--- src/rtl/guess_game_ctrl_if.sv ---
// Signal bundle between the guessing-game sequencer and the board/comparator side.
interface guess_game_ctrl_if;
  // Board switches/buttons and comparator result
  logic       start;
  logic       guessBtn;
  logic       useRandom;
  logic [3:0] secret_in;
  logic [3:0] sw_number;
  logic [2:0] cmp_state;
  // Sequencer outputs to comparator and status LEDs
  logic [3:0] number;
  logic [3:0] in_number;
  logic       isGuess;
  logic [2:0] hint;
  logic [3:0] tries;
  logic       win;
  logic       lose;
  logic       busy;

  // Board / comparator side
  modport master (
    output start, guessBtn, useRandom, secret_in, sw_number, cmp_state,
    input  number, in_number, isGuess, hint, tries, win, lose, busy
  );

  // Sequencer side
  modport slave (
    input  start, guessBtn, useRandom, secret_in, sw_number, cmp_state,
    output number, in_number, isGuess, hint, tries, win, lose, busy
  );
endinterface

--- src/rtl/guess_game_ctrl.sv ---
// Guessing-game sequencer: holds the secret, registers guesses on a button
// edge, strobes the comparator for one cycle, and tracks tries/win/lose.
module guess_game_ctrl #(
  parameter int         MAX_TRIES = 7,
  parameter logic [3:0] LFSR_SEED = 4'b0001
) (
  input  logic              clk,
  input  logic              reset_n,
  guess_game_ctrl_if.slave  bus
);

  typedef enum logic [2:0] {
    S_IDLE,
    S_ARM,
    S_WAIT,
    S_CHECK,
    S_WIN,
    S_LOSE
  } state_t;

  state_t     r_state;
  logic       r_start_q;
  logic       r_guess_q;
  logic [3:0] r_lfsr;
  logic [3:0] r_number;
  logic [3:0] r_in_number;
  logic       r_is_guess;
  logic [2:0] r_hint;
  logic [3:0] r_tries;
  logic       r_win;
  logic       r_lose;
  logic       r_busy;

  logic       w_start_edge;
  logic       w_guess_edge;
  logic [3:0] w_tries_inc;
  logic [3:0] w_max_tries;

  assign w_start_edge = bus.start & ~r_start_q;
  assign w_guess_edge = bus.guessBtn & ~r_guess_q;
  assign w_tries_inc  = r_tries + 4'd1;
  assign w_max_tries  = 4'(MAX_TRIES);

  // Button history for rising-edge detection, updated in every state
  always_ff @(posedge clk or negedge reset_n) begin
    if (!reset_n) begin
      r_start_q <= 1'b0;
      r_guess_q <= 1'b0;
    end else begin
      r_start_q <= bus.start;
      r_guess_q <= bus.guessBtn;
    end
  end

  // Free-running x^4+x^3+1 LFSR; the seed is nonzero so it never locks at 0
  always_ff @(posedge clk or negedge reset_n) begin
    if (!reset_n) begin
      r_lfsr <= LFSR_SEED;
    end else begin
      r_lfsr <= {r_lfsr[2:0], r_lfsr[3] ^ r_lfsr[2]};
    end
  end

  // Game FSM; start edge outranks guess edge wherever both are honoured
  always_ff @(posedge clk or negedge reset_n) begin
    if (!reset_n) begin
      r_state     <= S_IDLE;
      r_number    <= 4'd0;
      r_in_number <= 4'd0;
      r_is_guess  <= 1'b0;
      r_hint      <= 3'b111;
      r_tries     <= 4'd0;
      r_win       <= 1'b0;
      r_lose      <= 1'b0;
      r_busy      <= 1'b0;
    end else begin
      // Strobe is only re-armed on the WAIT->CHECK transition
      r_is_guess <= 1'b0;
      case (r_state)
        S_IDLE: begin
          if (w_start_edge) begin
            r_state <= S_ARM;
            r_busy  <= 1'b1;
          end
        end
        S_ARM: begin
          r_number <= bus.useRandom ? r_lfsr : bus.secret_in;
          r_tries  <= 4'd0;
          r_hint   <= 3'b111;
          r_win    <= 1'b0;
          r_lose   <= 1'b0;
          r_state  <= S_WAIT;
        end
        S_WAIT: begin
          if (w_start_edge) begin
            r_state <= S_ARM;
          end else if (w_guess_edge) begin
            r_in_number <= bus.sw_number;
            r_is_guess  <= 1'b1;
            r_state     <= S_CHECK;
          end
        end
        S_CHECK: begin
          // An abort here drops the comparator result entirely
          if (w_start_edge) begin
            r_state <= S_ARM;
          end else begin
            r_hint  <= bus.cmp_state;
            r_tries <= w_tries_inc;
            if (bus.cmp_state == 3'b000) begin
              r_win   <= 1'b1;
              r_busy  <= 1'b0;
              r_state <= S_WIN;
            end else if (w_tries_inc == w_max_tries) begin
              r_lose  <= 1'b1;
              r_busy  <= 1'b0;
              r_state <= S_LOSE;
            end else begin
              r_state <= S_WAIT;
            end
          end
        end
        S_WIN, S_LOSE: begin
          if (w_start_edge) begin
            r_state <= S_ARM;
            r_busy  <= 1'b1;
          end
        end
        default: begin
          r_state <= S_IDLE;
          r_busy  <= 1'b0;
        end
      endcase
    end
  end

  assign bus.number    = r_number;
  assign bus.in_number = r_in_number;
  assign bus.isGuess   = r_is_guess;
  assign bus.hint      = r_hint;
  assign bus.tries     = r_tries;
  assign bus.win       = r_win;
  assign bus.lose      = r_lose;
  assign bus.busy      = r_busy;

endmodule

--- src/flat_wrapper.sv ---
// flat-port wrapper written by rule: the top's interface ports become plain ports
module guess_game_ctrl_flat 
#(
  parameter int         MAX_TRIES = 7,
  parameter logic [3:0] LFSR_SEED = 4'b0001
)
  (clk, reset_n, bus_start, bus_guessBtn, bus_useRandom, bus_secret_in, bus_sw_number, bus_cmp_state, bus_number, bus_in_number, bus_isGuess, bus_hint, bus_tries, bus_win, bus_lose, bus_busy);
  guess_game_ctrl_if bus_i ();
  input  logic clk;
  input  logic reset_n;
  input wire logic [$bits(bus_i.start)-1:0] bus_start;
  input wire logic [$bits(bus_i.guessBtn)-1:0] bus_guessBtn;
  input wire logic [$bits(bus_i.useRandom)-1:0] bus_useRandom;
  input wire logic [$bits(bus_i.secret_in)-1:0] bus_secret_in;
  input wire logic [$bits(bus_i.sw_number)-1:0] bus_sw_number;
  input wire logic [$bits(bus_i.cmp_state)-1:0] bus_cmp_state;
  output wire logic [$bits(bus_i.number)-1:0] bus_number;
  output wire logic [$bits(bus_i.in_number)-1:0] bus_in_number;
  output wire logic [$bits(bus_i.isGuess)-1:0] bus_isGuess;
  output wire logic [$bits(bus_i.hint)-1:0] bus_hint;
  output wire logic [$bits(bus_i.tries)-1:0] bus_tries;
  output wire logic [$bits(bus_i.win)-1:0] bus_win;
  output wire logic [$bits(bus_i.lose)-1:0] bus_lose;
  output wire logic [$bits(bus_i.busy)-1:0] bus_busy;
  assign bus_i.start = bus_start;
  assign bus_i.guessBtn = bus_guessBtn;
  assign bus_i.useRandom = bus_useRandom;
  assign bus_i.secret_in = bus_secret_in;
  assign bus_i.sw_number = bus_sw_number;
  assign bus_i.cmp_state = bus_cmp_state;
  assign bus_number = bus_i.number;
  assign bus_in_number = bus_i.in_number;
  assign bus_isGuess = bus_i.isGuess;
  assign bus_hint = bus_i.hint;
  assign bus_tries = bus_i.tries;
  assign bus_win = bus_i.win;
  assign bus_lose = bus_i.lose;
  assign bus_busy = bus_i.busy;
  guess_game_ctrl #(.MAX_TRIES(MAX_TRIES), .LFSR_SEED(LFSR_SEED)) u_core (.clk(clk), .reset_n(reset_n), .bus(bus_i));
endmodule
--- config.mk ---
export PLATFORM = asap7
export DESIGN_NAME = guess_game_ctrl_flat
export DESIGN_NICKNAME = d
export VERILOG_FILES = /design/src/rtl/guess_game_ctrl_if.sv /design/src/rtl/guess_game_ctrl.sv /design/src/flat_wrapper.sv
export SDC_FILE = /design/constraint.sdc
export NUM_CORES = 1
export LEC_CHECK = 0
export BUFFER_PORTS_ARGS = -buffer_cell BUFx4_ASAP7_75t_R
export CAP_MARGIN = 15
export CORE_AREA = 1 1 7.8 8
export CORNER = TC
export DETAILED_ROUTE_END_ITERATION = 7
export DIE_AREA = 0 0 8.8 9
export PLACE_DENSITY = 0.69
export SLEW_MARGIN = 10
export SYNTH_ARGS = -nofsm -noshare
export SYNTH_HDL_FRONTEND = slang
export SYNTH_SLANG_ARGS = --single-unit
--- constraint.sdc ---
# times in ps, capacitances in fF
create_clock -name clk -period 195 [get_ports clk]
set_clock_uncertainty 5 [all_clocks]
set_input_delay 39 -clock clk [delete_from_list [all_inputs] [get_ports clk]]
set_output_delay 39 -clock clk [all_outputs]
set_load 1 [all_outputs]
# Word level (Yosys, flattened, before mapping)
# Cells that the tools add are included.
[word_totals]
ff_bits = 28
inputBits = 16
out_inout_bits = 19
word_cells = 71
[op_classes]
n_addsub = 1
n_eq_ne = 13
muxes = 27
bitwise = 7
reduce_logical = 11
[ops]
columns = ["cell", "count"]
rows = [
  ["$mux 3", 7],
  ["$mux 1", 12],
  ["$pmux 3 s4", 1],
  ["$mux 4", 2],
  ["$pmux 4 s2", 1],
  ["$reduce_and 4->1", 2],
  ["$eq 3x2->1 const B", 2],
  ["$eq 3x3->1 const B", 2],
  ["$logic_not 3->1", 2],
  ["$ne 2x1->1 const B", 3],
  ["$ne 3x1->1 const B", 2],
  ["$pmux 3 s2", 1],
  ["$reduce_and 3->1", 2],
  ["$add 4x1->4 const B", 1],
  ["$eq 4x3->1 const B", 1],
  ["$ne 2x2->1 const B", 2],
  ["$not 1->1", 4],
  ["$pmux 1 s2", 2],
  ["$reduce_and 2->1", 2],
  ["$eq 3x1->1 const B", 1],
  ["$pmux 1 s3", 1],
  ["$reduce_or 3->1", 1],
  ["$and 1x1->1", 2],
  ["$reduce_bool 2->1", 1],
  ["other kinds (2)", 2],
]

# Logic depth before layout (Yosys ltp)
# Gate-level depths: netlist (run 1).
[logic_depth]
depth_word = 6
mapped_depth = 6
ltp_nobuf = 4

# Worst setup path after synthesis (run 1)
# Ideal clock, no wire load.
[synth_timing]
path_kind = "register -> register"
from = "register u_core.r_state[0]"
to = "register u_core.r_number[0] (netlist: u_core.bus.number[0])"
t_arrival_ps = 186.0
required_time_ps = 170.7
path_slack_ps = -15.3
stages_incl_launch_ff = 6
path_buffers = 1
period_less_slack_ps = 210.3
cell_sequence = "DFFASRHQNx1 -> BUFx6f -> INVx2 -> AND3x1 -> OA211x2 -> AO21x1"
[synth_via]
elab_chain_cells = 1
[synth_lines]
columns = ["item", "line_no", "text"]
rows = [
  ["from (decl)", "guess_game_ctrl.sv:21", "state_t r_state;"],
  ["from (signal assigned)", "guess_game_ctrl.sv:67", "r_state <= S_IDLE;"],
  ["from (signal assigned)", "guess_game_ctrl.sv:82", "r_state <= S_ARM;"],
  ["from (signal assigned)", "guess_game_ctrl.sv:92", "r_state <= S_WAIT;"],
  ["$eq 3x1->1", "guess_game_ctrl.sv:79", "case (r_state)"],
  ["to (signal assigned)", "guess_game_ctrl.sv:87", "r_number <= bus.useRandom ? r_lfsr : bus.secret_in;"],
  ["to (decl)", "guess_game_ctrl.sv:25", "logic [3:0] r_number;"],
]
# Every way passes these cells.
# A chain may end at the register's enable or synchronous reset.

# Final worst setup path (run 1)
[layout_timing]
from = "register u_core.r_tries[1] (netlist: u_core.bus.tries[1])"
to = "output port bus_tries[1]"
[layout_lines]
columns = ["item", "line_no", "text"]
rows = [
  ["from (decl)", "guess_game_ctrl.sv:29", "logic [3:0] r_tries;"],
  ["from (signal assigned)", "guess_game_ctrl.sv:109", "r_tries <= w_tries_inc;"],
  ["to (decl)", "flat_wrapper.sv:21", "output wire logic [$bits(bus_i.tries)-1:0] bus_tries;"],
]
# No word-level cell between the ends.

==> results.ini, run 1 <==
[route]
initialDrtViolationCount = 24
finalWirelength_microns = 419
ant_nets = 0
via_per_inst = 5.48
drc = 0
num_vias = 1629
wl_per_cell_microns = 1.41
drtPass1Iterations = 4

[place]
place_ws_ps = -16.6
gp_congestion = 0.518
place_area_sq_um = 27.2
io_buffers = 34
hpwl_microns = 298

[floorplan]
die_area_sq_um = 79.2
io_pins = 35
start_util_pct = 43.8
core_area_sq_um = 45.6
die_h_microns = 9
fp-row-count = 25
die_w_microns = 8.80

[global_route]
busiest_layer = M3
overflow = 0
use_m3_pct = 15.3
gr-usage-all-layers_pct = 6.82
grtUsagem2_pct = 12.6
grt_max_degree = 26
grt_util_m4_pct = 2.50
grt_pass1_vias = 1601
grt_pass1_wl_microns = 686

[logic_synthesis]
yosys-top-cells-area = DFFASRHQNx1 53%, OA21x2 5.6%, AO21x1 4.8%, INVx1 4.8%, NOR2x1 3.9%
synth.most_common_cell = DFFASRHQNx1
synthArstFlopShare_pct = 100
synthCells = 135
yosys_register_bits = 28
synthTopCellsByCount = 28 x DFFASRHQNx1, 22 x INVx1, 11 x AO21x1, 11 x OA21x2, 9 x NOR2x1
yosysSeqAreaShare_pct = 53.2
synth.avg_cell_area_sq_um = 0.148
synth_top_area_cell = DFFASRHQNx1
synthFlopType = DFFASRHQNx1
synth_top_area_share_pct = 53.2
syn_area_sq_um = 20.0
yosys_warnings = 1
synthDistinctLibCells = 25

[final_layout]
fin_nets = 264
syn_to_final_growth_pct = 59.6
multi_input_area_sq_um = 8.09
num_antenna_cells = 0
drive_above_1_share_pct = 53.4
fillCellCount = 234
finalInstanceArea_sq_um = 31.9
seqCellArea_sq_um = 10.6

[critical_path]
cp_max_fo = 3
path_class = reg2out
cp_data_required_time_ps = 151
cp-start-kind = flip-flop
endpoint_kind = output port
worstPathArrival_ps = 185

[hold_path]
min_path_type = in2reg

[pwr]
power.density_mw_per_mm2 = 28000
total_power_uw = 892
ir_worst_vdd_mv = 5.18
p_leak_uw = 0.0267

[timing]
tightest_slew_ps = 70.2
fin_ws_ps = -33.6
hold_viol = 0
hold_slack_ps = 2.15
max_freq_mhz = 4380
final.period_utilization_pct = 117
rsz0062_at_grt = yes
report.final.slew_viol_count = 0
fin_crit_ps = 229
max_slew_margin_pct = 78.1
finalSetupViolCount = 39

[clock_network]
clkSlewWorstSetupHoldPaths_ps = 47
cts-root-buf = BUFx2
clkLatencyLatePin_ps = 52
cts.htree.levels = 1
cts_buffers = 3
tritoncts = done
clock_sinks = 28
cts_buffer_depth = 2

[outcome]
outcome = finished, violations left
violations = setup timing

[flow_run]
cap_viol_max_count = 0

## area by class of cell
| class | count | share of cell area, % |
|---|---|---|
| multi-input combinational | 75 | 25.4 |
| sequential | 28 | 33.3 |
| clock buffer | 4 | 1.24 |
| tie | 28 | 3.84 |
| timing repair buffer | 87 | 27.7 |
| inverter | 25 | 3.89 |
| tap | 50 | 4.58 |
## layout by cell type, fill, tap and decap left out, drive strengths merged, types with 6 or more instances in the layout
cell type and instances:
AND3 6, TIEHI 28, NAND2 7, BUF 91
NOR2 9, OA21 11, INV 25, AO21 15
DFFASRHQN 28, OR3 7
## where the power goes
group	total (uW)	switching (uW)	internal (uW)
registers	254	30.5	224
logic	555	213	342
clock network	83.0	49.8	33.2
total	892	293	599
## sequential cells by signal (all words and copies together) (netlist names)
| register | flops |
|---|---|
| u_core.bus.busy | 1 |
| u_core.bus.hint | 3 |
| u_core.bus.in_number | 4 |
| u_core.bus.isGuess | 1 |
| u_core.bus.lose | 1 |
| u_core.bus.number | 4 |
| u_core.bus.tries | 4 |
| u_core.bus.win | 1 |
| u_core.r_guess_q | 1 |
| u_core.r_lfsr | 4 |
| u_core.r_start_q | 1 |
| u_core.r_state | 3 |
## kinds of logic after synthesis
group | synth area share (%)
XOR/XNOR | 0.804
buffers and inverters | 8.69
AND/OR/NAND/NOR | 17.1
other | 0.219
AO/OA/AOI/OAI | 20.0
flip-flops | 53.2
## worst paths after layout
check	startpoint	endpoint	slack, ps	depth (start not counted)
min in group asynchronous	reset_n	u_core.bus.in_number[2]$_DFFE_PN0P_	11	3
max reg2reg	u_core.r_start_q$_DFF_PN0_	u_core.bus.tries[0]$_DFFE_PN0P_	-25	4
max in group asynchronous	reset_n	u_core.bus.busy$_DFFE_PN0P_	118	4
min reg2reg	u_core.r_lfsr[0]$_DFF_PN1_	u_core.r_lfsr[1]$_DFF_PN0_	47	1
max	u_core.bus.tries[1]$_DFFE_PN0P_	bus_tries[1]	-34	3
min	bus_sw_number[1]	u_core.bus.in_number[1]$_DFFE_PN0P_	2	2
## per-stage QoR
step           TNS, ps  util, %  cells
5_1_grt           -579     69.9    297
3_5_place_dp      -122     59.7    256
3_3_place_gp     -83.9     59.7    256
2_1_floorplan    -68.4        -    162
4_1_cts           -321     66.4    283
6_report          -386     69.9    297
## worst max-delay path, cell delays in order (launching register included)
cell	delay [ps]
DFFASRHQNx1	75
INVx1	20
BUFx3	22
BUFx6f	15
## routing by layer
layer | routed length (microns) | part of all wire [%] | vias to the layer above
M6 | 0 | 0 | 0
M5 | 19 | 4.5 | 2
M1 | - | - | 639
M4 | 36 | 8.6 | 24
M7 | 0 | 0 | -
M2 | 137 | 33 | 886
M3 | 225 | 54 | 78
## what timing repair did
item                                   CTS  global route
gates cloned                             0             1
pin swaps                               21            15
setup endpoints to repair               39            40
hold buffers                             6             3
setup buffers                           17            11
resized for setup                       30            12
endpoints found under the hold margin   30             3
Note: power is estimated with default switching activity, not from simulation.
==> inputs of run 2 (changes only) <==
--- a/config.mk
+++ b/config.mk
@@ -12,6 +12,7 @@
 export DETAILED_ROUTE_END_ITERATION = 7
 export DIE_AREA = 0 0 8.8 9
 export PLACE_DENSITY = 0.69
+export SETUP_SLACK_MARGIN = 30.0
 export SLEW_MARGIN = 10
 export SYNTH_ARGS = -nofsm -noshare
 export SYNTH_HDL_FRONTEND = slang
==> results.ini, run 2 (synthesized netlist as in run 1, its figures left out) <==
[outcome]
outcome = finished, violations left
violations = setup timing

[global_route]
overflow = 0
grt_pass1_wl_microns = 699
grt_max_degree = 29
grt_pass1_vias = 1611
gr-usage-all-layers_pct = 6.87

[timing]
max_slew_margin_pct = 77.0
fin_ws_ps = -39.4
hold_slack_ps = 4.03
tightest_slew_ps = 73.7
report.final.slew_viol_count = 0
fin_crit_ps = 234
rsz0062_at_grt = yes
hold_viol = 0
finalSetupViolCount = 38
final.period_utilization_pct = 120
max_freq_mhz = 4270
setup_tns_ps = -439

[critical_path]
worstPathArrival_ps = 190
ff2ff_path_depth = 5
slowest_delay_ps = 80
cp_max_fo = 4
worstPathCellList = INVx1, BUFx3, BUFx6f
cp_data_required_time_ps = 151
cp-start-kind = flip-flop
crit_slowest_cell = DFFASRHQNx1
path_class = reg2out
endpoint_kind = output port

[hold_path]
hold_depth = 2
min_path_type = in2reg

[pwr]
power_frac_seq_pct = 29.0
p_clk_share_pct = 9.3
intPower_uw = 592
ir_worst_vdd_mv = 5.03
power.density_mw_per_mm2 = 28100
swShare_pct = 32.8
p_leak_uw = 0.0262
power_switching_uw = 289
p_comb_share_pct = 61.7

[floorplan]
die_h_microns = 9
start_util_pct = 43.8
fp-row-count = 25
die_w_microns = 8.80
io_pins = 35
die_area_sq_um = 79.2
core_area_sq_um = 45.6

[clock_network]
cts_buffers = 3
tritoncts = done
clkSlewWorstSetupHoldPaths_ps = 46
clock_sinks = 28
cts-root-buf = BUFx2
clkLatencyLatePin_ps = 51
cts_buffer_depth = 2
cts.htree.levels = 1

[route]
wl_per_cell_microns = 1.48
ant_nets = 0
drc = 0
finalWirelength_microns = 433
drtPass1Iterations = 2
via_per_inst = 5.58
initialDrtViolationCount = 23
num_vias = 1635

[final_layout]
layout_common_cells = 33 x BUFx3, 28 x DFFASRHQNx1, 28 x TIEHIx1
final_common_cell = BUFx3
fin_nets = 260
num_antenna_cells = 0
syn_to_final_growth_pct = 56.8
finalNonFillerCells = 293
fillCellCount = 236
drive_above_1_share_pct = 51.4

[place]
gp_congestion = 0.503
hpwl_microns = 309
io_buffers = 34
place_inst = 254

[flow_run]
cap_viol_max_count = 0

## run 2: stage by stage
| step | total power (uW) | instance area, sq um | worst slack, ps | util, % |
|---|---|---|---|---|
| finish | 881 | 31.3 | -39.4 | 68.7 |
| floorplan | 509 | 21.3 | -9.08 | - |
| global placement | 653 | 26.9 | -13.5 | 59.1 |
| detailed placement | 659 | 26.9 | -16.9 | 59.1 |
| global route | 910 | 31.3 | -45.6 | 68.7 |
| CTS | 825 | 29.8 | -40.0 | 65.4 |
## run 2: area by class of cell
class | instances | area, sq um | share of cell area (%)
multi-input combinational | 75 | 7.83 | 25.0
sequential | 28 | 10.6 | 33.9
inverter | 25 | 1.20 | 3.82
tap | 50 | 1.46 | 4.66
clock buffer | 4 | 0.394 | 1.26
timing repair buffer | 83 | 8.57 | 27.4
tie | 28 | 1.22 | 3.91
## run 2: timing repair
item / CTS / global route
cloned: 0 / 1
hold buffers: 4 / 3
pin swaps: 20 / 8
gates resized for setup: 34 / 5
setup buffers: 16 / 11
hold endpoints to repair: 30 / 7
setup endpoints to repair: 41 / 41
## run 2: final timing paths
check / slack (ps) / to / from
hold / removal: 4 / u_core.bus.in_number[1]$_DFFE_PN0P_ / bus_sw_number[1]
setup reg to reg: -28 / u_core.r_state[0]$_DFFE_PN0P_ / u_core.bus.tries[1]$_DFFE_PN0P_
min in group asynchronous: 14 / u_core.bus.in_number[3]$_DFFE_PN0P_ / reset_n
setup / recovery: -39 / bus_tries[1] / u_core.bus.tries[1]$_DFFE_PN0P_
hold reg to reg: 47 / u_core.r_lfsr[1]$_DFF_PN0_ / u_core.r_lfsr[0]$_DFF_PN1_
max in group asynchronous: 120 / u_core.bus.hint[1]$_DFFE_PN1P_ / reset_n
## run 2: power groups by stage
stage          Clock (uW)  Sequential (uW)  Combinational (uW)
3_5_place_dp            0              264                 395
5_1_grt              87.4              258                 564
4_1_cts              83.7              255                 487
3_3_place_gp            0              263                 389
6_report             82.0              256                 543
2_1_floorplan           0              254                 255
## run 2: per-layer routing
| layer | up-vias | wire, microns | track usage [%] |
|---|---|---|---|
| M5 | 0 | 22 | 3.09 |
| M6 | 0 | 0 | 0 |
| M1 | 631 | - | - |
| M4 | 24 | 43 | 2.24 |
| M2 | 870 | 145 | 13.6 |
| M3 | 110 | 222 | 14.6 |
| M7 | - | 0 | 0 |
## run 2: worst max-delay path: cells and delay by family, from the launching register on
family,cells,cell delay (ps)
buffers and inverters,3,59
DFF,1,80
==> inputs of run 3 (changes only) <==
==> constraint.sdc (replaced) <==
# times in ps, capacitances in fF
create_clock -name clk -period 195 [get_ports clk]
set_clock_uncertainty 5 [all_clocks]
set_input_delay 29.25 -clock clk [delete_from_list [all_inputs] [get_ports clk]]
set_output_delay 29.25 -clock clk [all_outputs]
set_load 1 [all_outputs]
==> results.ini, run 3 (synthesized netlist as in run 1, its figures left out) <==
[outcome]
outcome = finished, violations left
violations = setup timing

[route]
wl_m3_microns = 228
drc = 0
wl_m2_microns = 143
finalWirelength_microns = 425
initialDrtViolationCount = 62
drtPass1Iterations = 3
ant_nets = 0
wl_m4_microns = 36
via_per_inst = 5.59
wl_per_cell_microns = 1.44
num_vias = 1655

[critical_path]
endpoint_kind = output port
cp-start-kind = flip-flop
cp_max_fo = 2
path_class = reg2out
cp_data_required_time_ps = 161
worstPathArrival_ps = 185

[pwr]
ir_worst_vdd_mv = 6.10
p_leak_uw = 0.0258
intPower_uw = 557
power_frac_seq_pct = 29.9
p_clk_share_pct = 8.4
swShare_pct = 34.0
power.density_mw_per_mm2 = 27000
power_switching_uw = 287
p_comb_share_pct = 61.7

[timing]
hold_viol = 0
max_freq_mhz = 4560
setup_tns_ps = -360
finalSetupViolCount = 26
fin_crit_ps = 219
fin_ws_ps = -24.4
max_slew_margin_pct = 67.1
final.period_utilization_pct = 112
tightest_slew_ps = 105
rsz0062_at_grt = yes
report.final.slew_viol_count = 0

[hold_path]
min_path_type = in2reg

[floorplan]
die_area_sq_um = 79.2
die_h_microns = 9
die_w_microns = 8.80
io_pins = 35
fp-row-count = 25
core_area_sq_um = 45.6
start_util_pct = 43.8

[place]
gp_congestion = 0.496
hpwl_microns = 296
place_inst = 253
io_buffers = 34

[final_layout]
layout_common_cells = 31 x BUFx3, 28 x DFFASRHQNx1, 28 x TIEHIx1
finalNonFillerCells = 296
fin_nets = 263
num_antenna_cells = 0
final_common_cell = BUFx3
drive_above_1_share_pct = 52.0
syn_to_final_growth_pct = 56.8

[clock_network]
clock_sinks = 28
cts-root-buf = BUFx2
clkSlewWorstSetupHoldPaths_ps = 50
tritoncts = done
cts_buffers = 3
cts.htree.levels = 1
clkLatencyLatePin_ps = 53
cts_buffer_depth = 2

[flow_run]
cap_viol_max_count = 0

[global_route]
gr-usage-all-layers_pct = 6.69
overflow = 0
grt_pass1_vias = 1588
grt_max_degree = 25
grt_pass1_wl_microns = 669

run 3: through the flow:
stage               worst slack, ps  total power (uW)  hold slack, ps  area (sq um)  utilization (%)
CTS                           -25.2               809            4.69          30.4             66.8
finish                        -24.4               844            5.51          31.3             68.7
floorplan                     -9.08               509           -2.42          21.3                -
detailed placement            -19.0               657            38.5          26.8             58.9
global placement              -17.7               653            38.7          26.8             58.9
global route                  -29.3               870            4.50          31.3             68.7
run 3: routing by layer:
metal  vias to the layer above  part of all wire [%]  global-route usage, %
M7                           -                     0                      0
M4                          24                   8.5                   1.98
M1                         637                     -                      -
M6                           0                     0                      0
M5                           0                   4.0                   2.64
M3                         101                    54                   14.9
M2                         893                    34                   12.9
run 3: power groups by stage:
| stage | clock network, uW | registers [uW] | logic [uW] |
|---|---|---|---|
| finish | 70.6 | 253 | 521 |
| detailed placement | 0 | 265 | 391 |
| floorplan | 0 | 254 | 255 |
| global placement | 0 | 265 | 388 |
| global route | 74.5 | 255 | 540 |
| CTS | 71.9 | 251 | 487 |
run 3: worst max-delay path, cell delays in order (launching register included):
cell and delay, ps:
DFFASRHQNx1 73, INVx1 21, BUFx3 23, BUFx6f 16
run 3: final cells by class:
class | count | area (sq um)
Sequential cell | 28 | 10.6
Clock inverter | 1 | 0.0729
Tap cell | 50 | 1.46
Tie cell | 28 | 1.22
Inverter | 25 | 1.22
Timing Repair Buffer | 86 | 8.54
Clock buffer | 3 | 0.219
Multi-Input combinational cell | 75 | 7.93
Fill cell | 245 | 14.3
run 3: timing repair:
action / in CTS / in global routing
hold endpoints to repair: 37 / 0
setup endpoints to repair: 41 / 41
pin swaps: 10 / 10
hold buffers: 15 / 0
resized for setup: 32 / 8
setup buffers: 16 / 7
cloned: 1 / 0
run 3: worst paths after layout:
path / from / slack, ps / endpoint / depth (start not counted)
min in group asynchronous: reset_n / 8 / u_core.r_lfsr[0]$_DFF_PN1_ / 4
worst max register to register: u_core.r_start_q$_DFF_PN0_ / -22 / u_core.bus.hint[0]$_DFFE_PN1P_ / 4
worst max-delay path: u_core.bus.tries[1]$_DFFE_PN0P_ / -24 / bus_tries[1] / 3
worst min-delay path: bus_guessBtn / 6 / u_core.r_guess_q$_DFF_PN0_ / 3
worst min register to register: u_core.r_lfsr[0]$_DFF_PN1_ / 47 / u_core.r_lfsr[1]$_DFF_PN0_ / 1
max in group asynchronous: reset_n / 97 / u_core.bus.tries[0]$_DFFE_PN0P_ / 5
